===== src/rtl/max_pool.sv =====
// 2x2 signed max pooling over a streamed multi-channel CNN feature map.
// Optional MAX_POOL_RELU_CLAMP_EN clamps negative pooled channels to zero.
module max_pool #(
    parameter int WIDTH     = 4,
    parameter int HEIGHT    = 4,
    parameter int W_WIDTH   = 8,
    parameter int W_HEIGHT  = 8,
    parameter int INT_BITW  = 4,
    parameter int FRAC_BITW = 4,
    parameter int UNITS     = 1,
    localparam int FIXED_BITW = INT_BITW + FRAC_BITW,
    localparam int V_BITW     = $clog2(W_HEIGHT),
    localparam int H_BITW     = $clog2(W_WIDTH)
) (
    input  logic                          clock,
    input  logic                          rst,
    input  logic                          in_enable,
    input  logic [FIXED_BITW*UNITS-1:0]   in_pixels,
    input  logic [V_BITW-1:0]             in_vcnt,
    input  logic [H_BITW-1:0]             in_hcnt,
    output logic                          out_enable,
    output logic [FIXED_BITW*UNITS-1:0]   out_pixels,
    output logic [V_BITW-1:0]             out_vcnt,
    output logic [H_BITW-1:0]             out_hcnt
);

    localparam int PW     = FIXED_BITW * UNITS;
    localparam int DEPTH  = WIDTH / 2;
    localparam int A_BITW = (DEPTH > 1) ? $clog2(DEPTH) : 1;
    localparam logic [H_BITW:0] LP_W = (H_BITW+1)'(WIDTH);
    localparam logic [V_BITW:0] LP_H = (V_BITW+1)'(HEIGHT);

    function automatic logic [PW-1:0] f_max(
        input logic [PW-1:0] a,
        input logic [PW-1:0] b
    );
        logic [PW-1:0] r;
        r = '0;
        for (int p = 0; p < UNITS; p++) begin
            if ($signed(a[p*FIXED_BITW +: FIXED_BITW]) >
                $signed(b[p*FIXED_BITW +: FIXED_BITW]))
                r[p*FIXED_BITW +: FIXED_BITW] = a[p*FIXED_BITW +: FIXED_BITW];
            else
                r[p*FIXED_BITW +: FIXED_BITW] = b[p*FIXED_BITW +: FIXED_BITW];
        end
        return r;
    endfunction

    logic              w_valid;
    logic              w_even_row;
    logic              w_pair_done;
    logic [A_BITW-1:0] w_addr;
    logic [PW-1:0]     w_pmax;
    logic [PW-1:0]     w_fin;

    logic [PW-1:0]     r_hold;
    logic              r_pair_vld;
    logic              r_row_vld;
    logic              r_row_arm;
    logic [PW-1:0]     r_lbuf [DEPTH];

    logic              r_s1_vld;
    logic [PW-1:0]     r_s1_pmax;
    logic [PW-1:0]     r_s1_buf;
    logic [V_BITW-1:0] r_s1_vcnt;
    logic [H_BITW-1:0] r_s1_hcnt;

    logic              r_out_en;
    logic [PW-1:0]     r_out_pix;
    logic [V_BITW-1:0] r_out_vcnt;
    logic [H_BITW-1:0] r_out_hcnt;

    assign w_valid     = in_enable
                       & ({1'b0, in_hcnt} < LP_W)
                       & ({1'b0, in_vcnt} < LP_H);
    assign w_even_row  = ~in_vcnt[0];
    assign w_pair_done = w_valid & in_hcnt[0] & r_pair_vld;
    assign w_addr      = A_BITW'(in_hcnt >> 1);
    assign w_pmax      = f_max(r_hold, in_pixels);

    // Line buffer holds even-row pair maxima; never reset, gated by row-valid.
    always_ff @(posedge clock) begin
        if (!rst && w_pair_done && w_even_row)
            r_lbuf[w_addr] <= w_pmax;
    end

    // Row-valid is only re-armed once an even row starts after reset.
    always_ff @(posedge clock) begin
        if (rst) begin
            r_hold     <= '0;
            r_pair_vld <= 1'b0;
            r_row_vld  <= 1'b0;
            r_row_arm  <= 1'b0;
            r_s1_vld   <= 1'b0;
            r_s1_pmax  <= '0;
            r_s1_buf   <= '0;
            r_s1_vcnt  <= '0;
            r_s1_hcnt  <= '0;
        end else begin
            r_s1_vld <= 1'b0;
            if (w_valid) begin
                if (!in_hcnt[0]) begin
                    r_hold     <= in_pixels;
                    r_pair_vld <= 1'b1;
                end else if (r_pair_vld) begin
                    r_pair_vld <= 1'b0;
                    if (w_even_row) begin
                        if (r_row_arm)
                            r_row_vld <= 1'b1;
                    end else if (r_row_vld) begin
                        r_s1_vld  <= 1'b1;
                        r_s1_pmax <= w_pmax;
                        r_s1_buf  <= r_lbuf[w_addr];
                        r_s1_vcnt <= in_vcnt >> 1;
                        r_s1_hcnt <= in_hcnt >> 1;
                    end
                end
                if (w_even_row && in_hcnt == '0) begin
                    r_row_vld <= 1'b0;
                    r_row_arm <= 1'b1;
                end
            end
        end
    end

    always_comb begin
        w_fin = f_max(r_s1_buf, r_s1_pmax);
`ifdef MAX_POOL_RELU_CLAMP_EN
        for (int p = 0; p < UNITS; p++) begin
            if (w_fin[p*FIXED_BITW + FIXED_BITW - 1])
                w_fin[p*FIXED_BITW +: FIXED_BITW] = '0;
        end
`endif
    end

    always_ff @(posedge clock) begin
        if (rst) begin
            r_out_en   <= 1'b0;
            r_out_pix  <= '0;
            r_out_vcnt <= '0;
            r_out_hcnt <= '0;
        end else begin
            r_out_en <= r_s1_vld;
            if (r_s1_vld) begin
                r_out_pix  <= w_fin;
                r_out_vcnt <= r_s1_vcnt;
                r_out_hcnt <= r_s1_hcnt;
            end
        end
    end

    assign out_enable = r_out_en;
    assign out_pixels = r_out_pix;
    assign out_vcnt   = r_out_vcnt;
    assign out_hcnt   = r_out_hcnt;

endmodule


===== config.mk =====
export PLATFORM = asap7
export DESIGN_NAME = max_pool
export DESIGN_NICKNAME = d
export VERILOG_FILES = /design/src/rtl/max_pool.sv
export SDC_FILE = /design/constraint.sdc
export NUM_CORES = 1
export LEC_CHECK = 0
export ABC_AREA = 1
export BUFFER_PORTS_ARGS = -buffer_cell BUFx2_ASAP7_75t_R
export CORE_ASPECT_RATIO = 0.8
export CORE_UTILIZATION = 45
export CORNER = WC
export DETAILED_ROUTE_END_ITERATION = 16
export HOLD_SLACK_MARGIN = 15.0
export PLACE_DENSITY = 0.76
export SLEW_MARGIN = 30
export SYNTH_ARGS = -nofsm -noshare
export SYNTH_HDL_FRONTEND = slang
export SYNTH_SLANG_ARGS = --single-unit
export TNS_END_PERCENT = 1

===== constraint.sdc =====
# times in ps, capacitances in fF
create_clock -name clock -period 750 [get_ports clock]
set_input_delay 37.5 -clock clock [delete_from_list [all_inputs] [get_ports clock]]
set_output_delay 37.5 -clock clock [all_outputs]
set_load 1 [all_outputs]

==> results of run 1 <==
[cell usage in the layout, fill, tap and decap left out, drive strengths merged]
| master | n |
|---|---|
| AO21 | 19 |
| AO22 | 2 |
| OAI21 | 28 |
| AND3 | 7 |
| NAND3 | 7 |
| OA21 | 22 |
| NOR2 | 38 |
| MAJ | 2 |
| BUF | 62 |
| AOI21 | 35 |
| OA211 | 8 |
| AO32 | 1 |
| NAND2 | 49 |
| OAI22 | 2 |
| XNOR2 | 12 |
| OR2 | 2 |
| INV | 63 |
| TIELO | 2 |
| AOI22 | 2 |
| AOI211 | 1 |
| OR3 | 4 |
| AND2 | 12 |
| DFFHQN | 61 |
| XOR2 | 8 |
[worst max path at each step]
stage | startpoint | end | slack (ps) | cells past startpoint
6_report | r_pair_vld$_SDFFE_PP0P_ | r_s1_pmax[1]$_SDFFE_PP0P_ | 255 | 8
3_3_place_gp | in_hcnt[2] | r_lbuf[1][1]$_DFFE_PP_ | 260 | 8
4_1_cts | r_pair_vld$_SDFFE_PP0P_ | r_s1_pmax[1]$_SDFFE_PP0P_ | 255 | 6
2_1_floorplan | r_hold[6]$_SDFFE_PP0P_ | r_lbuf[1][1]$_DFFE_PP_ | 323 | 9
3_5_place_dp | r_pair_vld$_SDFFE_PP0P_ | r_s1_pmax[1]$_SDFFE_PP0P_ | 258 | 6
5_1_grt | r_pair_vld$_SDFFE_PP0P_ | r_s1_pmax[0]$_SDFFE_PP0P_ | 233 | 8
[worst min-delay path: cells and delay by family]
family	cells	cell delay (ps)
buffers and inverters	2	56
AO/OA/AOI/OAI	1	48
[sequential cells by signal, summed over array words and instances, names as in the netlist]
name and count:
out_vcnt 2, out_enable 1, r_row_vld 1, out_pixels 8, r_row_arm 1, r_s1_hcnt 2
r_s1_vcnt 2, r_s1_pmax 8, out_hcnt 2, r_s1_vld 1, r_lbuf 16, r_s1_buf 8
r_hold 8, r_pair_vld 1
[per-stage QoR]
step	power, mW	std cells	utilization, %
3_5_place_dp	0.101	488	47.3
4_1_cts	0.162	516	49.8
2_1_floorplan	0.0996	420	-
6_report	0.161	519	50.1
3_3_place_gp	0.101	484	46.9
5_1_grt	0.166	519	50.1
[per-layer routing]
layer  part of all wire, %  up-vias  wire [um]  GRT usage, %
M1                       -     1367          -             -
M2                      46     1687        338          14.1
M3                      44       92        319          10.5
M7                       0        -          0             0
M6                       0        0          0             0
M4                     6.3       25         46          2.90
M5                     3.4        0         25          2.32
[kinds of logic (layout without fill, tap and decap cells)]
group	after synthesis	count (layout)	share of synthesized area, %
fa+ha+maj	2	2	0.508
buf+inv	96	125	11.1
other cells	1	2	0.0846
simple gates	119	119	21.9
xor+xnor	20	20	6.23
compound gates	120	120	25.8
flops	61	61	34.4
[area by class of cell]
cell class	instances	area [sq um]	share of cell area (%)
Inverter	61	2.73	4.83
Timing Repair Buffer	49	3.78	6.69
Clock buffer	13	1.75	3.10
Tie cell	2	0.0875	0.155
Sequential cell	61	17.8	31.5
Tap cell	70	2.04	3.62
Clock inverter	2	0.146	0.258
Multi-Input combinational cell	261	28.1	49.8
[what timing repair did]
action,CTS,global route
hold buffers,13,1
setup endpoints to repair,0,0
endpoints found under the hold margin,10,1
setup buffers,0,0
[power groups by stage]
stage / logic (mW) / registers, mW / clock network, mW
6_report: 0.0207 / 0.0785 / 0.0623
5_1_grt: 0.0217 / 0.0785 / 0.0662
4_1_cts: 0.0207 / 0.0785 / 0.0632
3_5_place_dp: 0.0199 / 0.0814 / 0
3_3_place_gp: 0.0195 / 0.0814 / 0
2_1_floorplan: 0.0188 / 0.0809 / 0
==> key figures, run 1 <==
Outcome
  – Outcome: finished, final reports clean

Final layout
  – Share of layout cells above drive strength 1: 30.5%
  – Fillers: 600
  – # diodes: 0
  – Number of nets in the layout: 462
  – Area growth, synth to finish: 9.19%
  – Fin area: 56.5 sq um

Logic synthesis
  – Register area share after synthesis: 34.4%
  – Syn Inst Count: 419
  – Top post-synthesis cells by area: DFFHQNx1 (34%), AOI21x1 (7.9%), NAND2x1 (7.1%), NOR2x1 (6.4%), OAI21x1 (6.3%)
  – Top-count cell post-synth: DFFHQNx1
  – Mapped Avg Cell Area: 0.123 sq um
  – Mapped cell area: 51.7 sq um
  – Yosys cell types: 30
  – Share of the synthesized area in the top cell type: 34.4%
  – Post-synthesis register bit count: 61
  – Largest area contributor in the netlist: DFFHQNx1
  – YS warnings: 1
  – Fraction of registers with async set/reset: 0%
  – Post-synth top flop: DFFHQNx1
  – List of most frequent post-synthesis cells: DFFHQNx1 (61), INVx1 (60), NAND2x1 (42), NOR2x1 (38), AOI21x1 (35)

STA
  – Worst hold margin: 30.4 ps
  – Worst slew pin tran: 180 ps
  – Final setup TNS: 0 ps
  – Final hold vios: 0
  – Fmax: 2.02 GHz
  – Final setup violation count: 0
  – Worst Skew: 5.94 ps
  – Final slew viol count: 0
  – Worst setup margin: 255 ps
  – Slew HR: 43.7%
  – RSZ-0062 raised after global routing: no
  – Fin crit share: 66.0%
  – Post-layout min period: 495 ps

Setup path
  – Required time of the worst setup path: 817 ps
  – Critical path class: register to register
  – FF-to-FF End: r_s1_pmax[1]$_SDFFE_PP0P_
  – Cell family contributing the most delay on the critical path: simple AND/OR/NAND/NOR gates
  – Critical Path AT: 562 ps
  – R2R depth: 8
  – Critical Path End Type: register
  – CP max-delay cell: AND2x2
  – Critical-path cell list: NOR2x1, AND3x1, AND2x2, INVx1, BUFx3, BUFx4f, AO21x1, AOI21x1
  – WP buf/inv: 3
  – Worst R2R Setup Slack: 255 ps
  – Crit Path Max Fanout: 19
  – R2R Path Start: r_pair_vld$_SDFFE_PP0P_
  – CP startpoint kind: register
  – Max incr delay on CP: 94 ps

Min path
  – Hold Path Depth: 3
  – Worst min-delay path startpoint: in_pixels[0]
  – Hold Path Class: input pin to register
  – Hold path endpoint: r_hold[0]$_SDFFE_PP0P_

Power and ir drop
  – Logic pwr share: 12.8%
  – Register share of total power: 48.6%
  – Pwr dens: 2860 mW/mm^2
  – P_int: 0.121 mW
  – Maximum VDD drop: 1.01 mV
  – Leak pwr: 716 nW
  – Clock share of power: 38.6%
  – Switching part of the total: 24.6%
  – Net Switching: 0.0398 mW

Placement
  – Placed Area: 53.3 sq um
  – Post-place setup slack: 258 ps
  – Buffers on Ports: 29
  – Final HPWL DP: 566 um
  – Placer Congestion: 0.545

GRT
  – Overflow after GRT: 0
  – Vias in the first global route: 3060
  – First-pass GRT wire length: 1300 um
  – Largest net degree at the start of global routing: 27
  – GRT Resource Usage Total: 6.03%

CTS
  – Cts bufs inserted: 9
  – Root Driver: BUFx4
  – # H-tree levels: 3
  – CTS tree: done
  – Clk slew on worst S/H paths: 30 ps
  – Clock latency at the later pin of the worst-skew pair: 91 ps
  – CTS Sinks: 61
  – Post-cts sizing count: 0
  – Max Root-Sink Buffers: 2

Routing
  – DRC errors left: 0
  – DRT Pass-1 Iters: 2
  – Vias per std cell: 6.11
  – DRT antenna net count: 0
  – Post-Route WL: 729 um
  – Drt wl/cell: 1.40 um
  – Drt initial violations: 35
  – Vias: 3171

Floorplanning
  – Standard-cell rows: 35
  – Die Height: 11.6 um
  – Die X-Extent: 14.0 um
  – Die Footprint: 162 sq um
  – Core ar.: 113 sq um
  – I/O pins: 32
  – Starting Density: 45.8%

Flow run
  – Max-Cap Viols: 0
Note: power is estimated with default switching activity, not from simulation.
==> run 2, diff against run 1 <==
==> constraint.sdc (replaced) <==
# times in ps, capacitances in fF
create_clock -name clock -period 495 [get_ports clock]
set_input_delay 24.75 -clock clock [delete_from_list [all_inputs] [get_ports clock]]
set_output_delay 24.75 -clock clock [all_outputs]
set_load 1 [all_outputs]
==> key figures, run 2 (synthesis results as in run 1) <==
Floorplanning
  – Die Footprint: 162 sq um
  – Core ar.: 113 sq um
  – Die Height: 11.6 um
  – Standard-cell rows: 35
  – Die X-Extent: 14.0 um
  – Starting Density: 45.8%
  – I/O pins: 32

GRT
  – GRT Resource Usage Total: 6.43%
  – GR Layer Usage M2: 15.2%
  – Vias in the first global route: 3098
  – Overflow after GRT: 0
  – M4 usage: 2.83%
  – Grt M3 use: 11.4%
  – Largest net degree at the start of global routing: 23
  – Most used routing layer: M2
  – First-pass GRT wire length: 1360 um

Routing
  – Drt initial violations: 25
  – DRT antenna net count: 0
  – Post-Route WL: 781 um
  – Vias per std cell: 6.15
  – DRC errors left: 0
  – Drt wl/cell: 1.47 um
  – Vias: 3268
  – DRT Pass-1 Iters: 2

Min path
  – Hold Path Class: input pin to register
  – Worst min-delay path startpoint: in_hcnt[1]
  – Hold path endpoint: r_lbuf[0][6]$_DFFE_PP_
  – Hold Path Depth: 4

Setup path
  – Crit Path Max Fanout: 8
  – Required time of the worst setup path: 561 ps
  – Critical Path AT: 513 ps
  – WP buf/inv: 1
  – CP max-delay cell: DFFHQNx1
  – Worst R2R Setup Slack: 47 ps
  – R2R depth: 8
  – FF-to-FF End: r_lbuf[0][2]$_DFFE_PP_
  – Max incr delay on CP: 104 ps
  – Critical-path cell list: XOR2x2, NAND2x1, NOR2x1, AOI21x1, INVx5, OAI21x1, NAND2x2, AOI21x1
  – R2R Path Start: r_hold[7]$_SDFFE_PP0P_
  – Critical path class: register to register
  – Cell family contributing the most delay on the critical path: compound AO/OA/AOI/OAI gates
  – CP startpoint kind: register
  – Critical Path End Type: register
  – Most frequent CP cell: AOI21x1

STA
  – RSZ-0062 raised after global routing: no
  – Worst hold margin: 17.9 ps
  – Worst Skew: 5.47 ps
  – Final setup TNS: 0 ps
  – Fmax: 2.23 GHz
  – Slew HR: 42.6%
  – Final hold vios: 0
  – Post-layout min period: 448 ps
  – Worst slew pin tran: 184 ps
  – Final setup violation count: 0
  – Fin crit share: 90.4%
  – Final slew viol count: 0

CTS
  – CTS Sinks: 61
  – # H-tree levels: 3
  – Max Root-Sink Buffers: 2
  – CTS tree: done
  – Cts bufs inserted: 9
  – Root Driver: BUFx4
  – Clock latency at the later pin of the worst-skew pair: 90 ps
  – Clk slew on worst S/H paths: 31 ps
  – Setup bufs post-CTS: 0

Final layout
  – Area growth, synth to finish: 10.9%
  – Commonest non-fill, non-tap cell in the layout: DFFHQNx1
  – Share of layout cells above drive strength 1: 32.3%
  – Flip-flop count of the largest register after layout: 16
  – Fillers: 564
  – # diodes: 0
  – Number of nets in the layout: 474
  – Most frequent cells in the layout: DFFHQNx1 (61), INVx1 (60), BUFx2 (58)
  – Most flops, register: r_lbuf

Outcome
  – Outcome: finished, final reports clean

Placement
  – Buffers on Ports: 29
  – Placer Congestion: 0.559
  – Final HPWL DP: 584 um

Power and ir drop
  – Leak pwr: 728 nW
  – Pwr dens: 4400 mW/mm^2
  – Maximum VDD drop: 1.36 mV

Flow run
  – Max-Cap Viols: 0
## run 2: cell count changes in the layout (fill, tap and decap cells not counted)
cell    delta
BUFx10     +1
BUFx4f     -3
INVx3      -1
BUFx2     +14
BUFx3      +1
## run 2: cell type report
class / instances / area (sq um) / area share [%]
Clock inverter: 1 / 0.0729 / 0.127
Sequential cell: 61 / 17.8 / 31.0
Multi-Input combinational cell: 261 / 28.1 / 49.1
Inverter: 61 / 2.73 / 4.75
Timing Repair Buffer: 61 / 4.49 / 7.83
Tap cell: 70 / 2.04 / 3.56
Clock buffer: 14 / 2.00 / 3.48
Tie cell: 2 / 0.0875 / 0.153
## run 2: worst max path at each step
stage / from / to / slack (ps) / depth (start not counted)
after floorplan: r_hold[6]$_SDFFE_PP0P_ / r_lbuf[1][1]$_DFFE_PP_ / 68 / 9
after global placement: r_hold[7]$_SDFFE_PP0P_ / r_s1_pmax[1]$_SDFFE_PP0P_ / 57 / 8
after detailed placement: r_hold[7]$_SDFFE_PP0P_ / r_s1_pmax[2]$_SDFFE_PP0P_ / 51 / 8
after CTS: r_hold[7]$_SDFFE_PP0P_ / r_s1_pmax[2]$_SDFFE_PP0P_ / 47 / 8
after global routing: r_hold[7]$_SDFFE_PP0P_ / r_s1_pmax[0]$_SDFFE_PP0P_ / 30 / 8
final: r_hold[7]$_SDFFE_PP0P_ / r_lbuf[0][2]$_DFFE_PP_ / 47 / 8
## run 2: repair_timing
action                     CTS  global route
hold endpoints to repair    19             2
gates resized for setup      0             0
hold buffers                17             2
setup endpoints to repair    0             0
## run 2: metal layers
layer | wire [um] | part of all wire [%]
M7 | 0 | 0
M5 | 26 | 3.3
M6 | 0 | 0
M3 | 352 | 45
M2 | 340 | 44
M4 | 60 | 7.7
## run 2: per-stage QoR
| step | instances | util (%) | power, mW | setup WS (ps) | area, sq um |
|---|---|---|---|---|---|
| after detailed placement | 497 | 47.8 | 0.153 | 51.2 | 53.9 |
| after CTS | 529 | 50.7 | 0.254 | 46.8 | 57.2 |
| after floorplan | 420 | - | 0.151 | 68.4 | 51.7 |
| after global routing | 531 | 50.8 | 0.260 | 29.6 | 57.3 |
| after global placement | 495 | 47.6 | 0.153 | 56.8 | 53.7 |
| final | 531 | 50.8 | 0.253 | 47.5 | 57.3 |
## run 2: worst min-delay path, cell delays in order
cell	delay [ps]
BUFx2	19
BUFx2	36
OA21x2	38
AOI21x1	12
## run 2: report_power, final
group | internal (mW) | switching, mW | total (mW) | leakage, nW
Clock | 0.0609 | 0.0410 | 0.102 | 38.1
Sequential | 0.117 | 0.00112 | 0.118 | 161
Combinational | 0.0133 | 0.0185 | 0.0324 | 529
==> run 3, diff against run 2 <==
==> constraint.sdc (replaced) <==
# times in ps, capacitances in fF
create_clock -name clock -period 500 [get_ports clock]
set_input_delay 25 -clock clock [delete_from_list [all_inputs] [get_ports clock]]
set_output_delay 25 -clock clock [all_outputs]
set_load 1 [all_outputs]
==> key figures, run 3 (synthesis results as in run 1) <==
Outcome
  – Outcome: finished, final reports clean

CTS
  – CTS tree: done
  – Post-cts sizing count: 0
  – Setup bufs post-CTS: 0
  – Hold Buf Count CTS: 17
  – Cts bufs inserted: 9
  – Root Driver: BUFx4
  – CTS Sinks: 61
  – Clk slew on worst S/H paths: 30 ps
  – # H-tree levels: 3
  – Max Root-Sink Buffers: 2
  – Clock latency at the later pin of the worst-skew pair: 89 ps

Setup path
  – CP startpoint kind: register
  – Crit Path Max Fanout: 8
  – Critical Path End Type: register
  – Critical Path AT: 512 ps
  – Critical path class: register to register
  – Required time of the worst setup path: 564 ps

Routing
  – Drt wl/cell: 1.48 um
  – Drt initial violations: 84
  – DRT antenna net count: 0
  – DRT Pass-1 Iters: 2
  – Post-Route WL: 785 um
  – DRC errors left: 0
  – Vias per std cell: 6.11
  – Vias: 3244

STA
  – Fin crit share: 89.6%
  – Slew HR: 43.4%
  – Final slew viol count: 0
  – Worst Skew: 5.56 ps
  – Final setup violation count: 0
  – Final setup TNS: 0 ps
  – Fmax: 2.23 GHz
  – Worst slew pin tran: 181 ps
  – Post-layout min period: 448 ps
  – RSZ-0062 raised after global routing: no
  – Worst hold margin: 20.6 ps
  – Final hold vios: 0

Flow run
  – Max-Cap Viols: 0

Floorplanning
  – Standard-cell rows: 35
  – Die X-Extent: 14.0 um
  – Starting Density: 45.8%
  – Die Footprint: 162 sq um
  – Die Height: 11.6 um
  – I/O pins: 32
  – Core ar.: 113 sq um

Placement
  – Final HPWL DP: 582 um
  – Placer Congestion: 0.522
  – Buffers on Ports: 29

GRT
  – Largest net degree at the start of global routing: 23
  – Vias in the first global route: 3026
  – GRT Resource Usage Total: 6.29%
  – First-pass GRT wire length: 1330 um
  – Overflow after GRT: 0

Power and ir drop
  – P_int: 0.194 mW
  – Clock share of power: 41.4%
  – Net Switching: 0.0603 mW
  – Leak pwr: 733 nW
  – Logic pwr share: 12.6%
  – Maximum VDD drop: 1.86 mV
  – Register share of total power: 46.0%
  – Pwr dens: 4430 mW/mm^2
  – Switching part of the total: 23.7%

Final layout
  – Share of layout cells above drive strength 1: 32.3%
  – # diodes: 0
  – Number of nets in the layout: 473
  – Commonest non-fill, non-tap cell in the layout: DFFHQNx1
  – Area growth, synth to finish: 11.2%
  – Most flops, register: r_lbuf
  – Most frequent cells in the layout: DFFHQNx1 (61), INVx1 (60), BUFx2 (58)
  – Flip-flop count of the largest register after layout: 16
  – Finished Core Util: 51.0%

Min path
  – Hold Path Class: input pin to register
[run 3: cell count changes in the layout (fill, tap and decap cells not counted)]
cell and delta:
BUFx24 +1, BUFx4f +1, BUFx10 -2
[run 3: power by group through the flow]
| stage | clock network [mW] | logic [mW] | registers, mW |
|---|---|---|---|
| 4_1_cts | 0.107 | 0.0320 | 0.117 |
| 3_5_place_dp | 0 | 0.0303 | 0.121 |
| 5_1_grt | 0.111 | 0.0337 | 0.117 |
| 6_report | 0.105 | 0.0320 | 0.117 |
| 3_3_place_gp | 0 | 0.0300 | 0.121 |
| 2_1_floorplan | 0 | 0.0279 | 0.121 |
[run 3: worst max-delay path, stage by stage (launching register included)]
cell and delay (ps):
DFFHQNx1 104, XOR2x2 60, NAND2x1 22, NOR2x1 23, AOI21x1 85, INVx5 45, OAI21x1 36, NAND2x2 24
AOI21x1 20
[run 3: metrics by stage]
stage                     area, sq um  power (mW)  worst slack [ps]  instances
final                            57.5       0.255              51.9        531
after global placement           53.6       0.151              61.7        493
after CTS                        57.2       0.256              49.6        528
after floorplan                  51.7       0.149              73.4        420
after detailed placement         53.8       0.152              54.9        495
after global routing             57.5       0.261              34.0        531
[run 3: path summary, 6_finish.rpt]
check / slack [ps] / start / end / depth (start not counted)
worst max register to register: 52 / r_hold[7]$_SDFFE_PP0P_ / r_lbuf[0][6]$_DFFE_PP_ / 8
worst max-delay path: 52 / r_hold[7]$_SDFFE_PP0P_ / r_lbuf[0][6]$_DFFE_PP_ / 8
worst min-delay path: 21 / in_pixels[7] / r_hold[7]$_SDFFE_PP0P_ / 3
worst min register to register: 74 / r_lbuf[0][7]$_DFFE_PP_ / r_lbuf[0][7]$_DFFE_PP_ / 1
[run 3: final cells by class]
class                   instances  area (sq um)
clock inverters                 1        0.0729
tie cells                       2        0.0875
inverters                      61          2.73
well taps                      70          2.04
repair buffers                 60          4.51
multi-input cells             261          28.1
clock buffers                  15          2.13
fillers                       577          55.3
flip-flops and latches         61          17.8
[run 3: layer usage]
layer  GRT usage, %  wire length [um]  up-vias
M3             11.3               355      120
M2             14.9               339     1713
M1                -                 -     1391
M4             2.78                66       20
M5             2.01                23        0
M6                0                 0        0
M7                0                 0        -
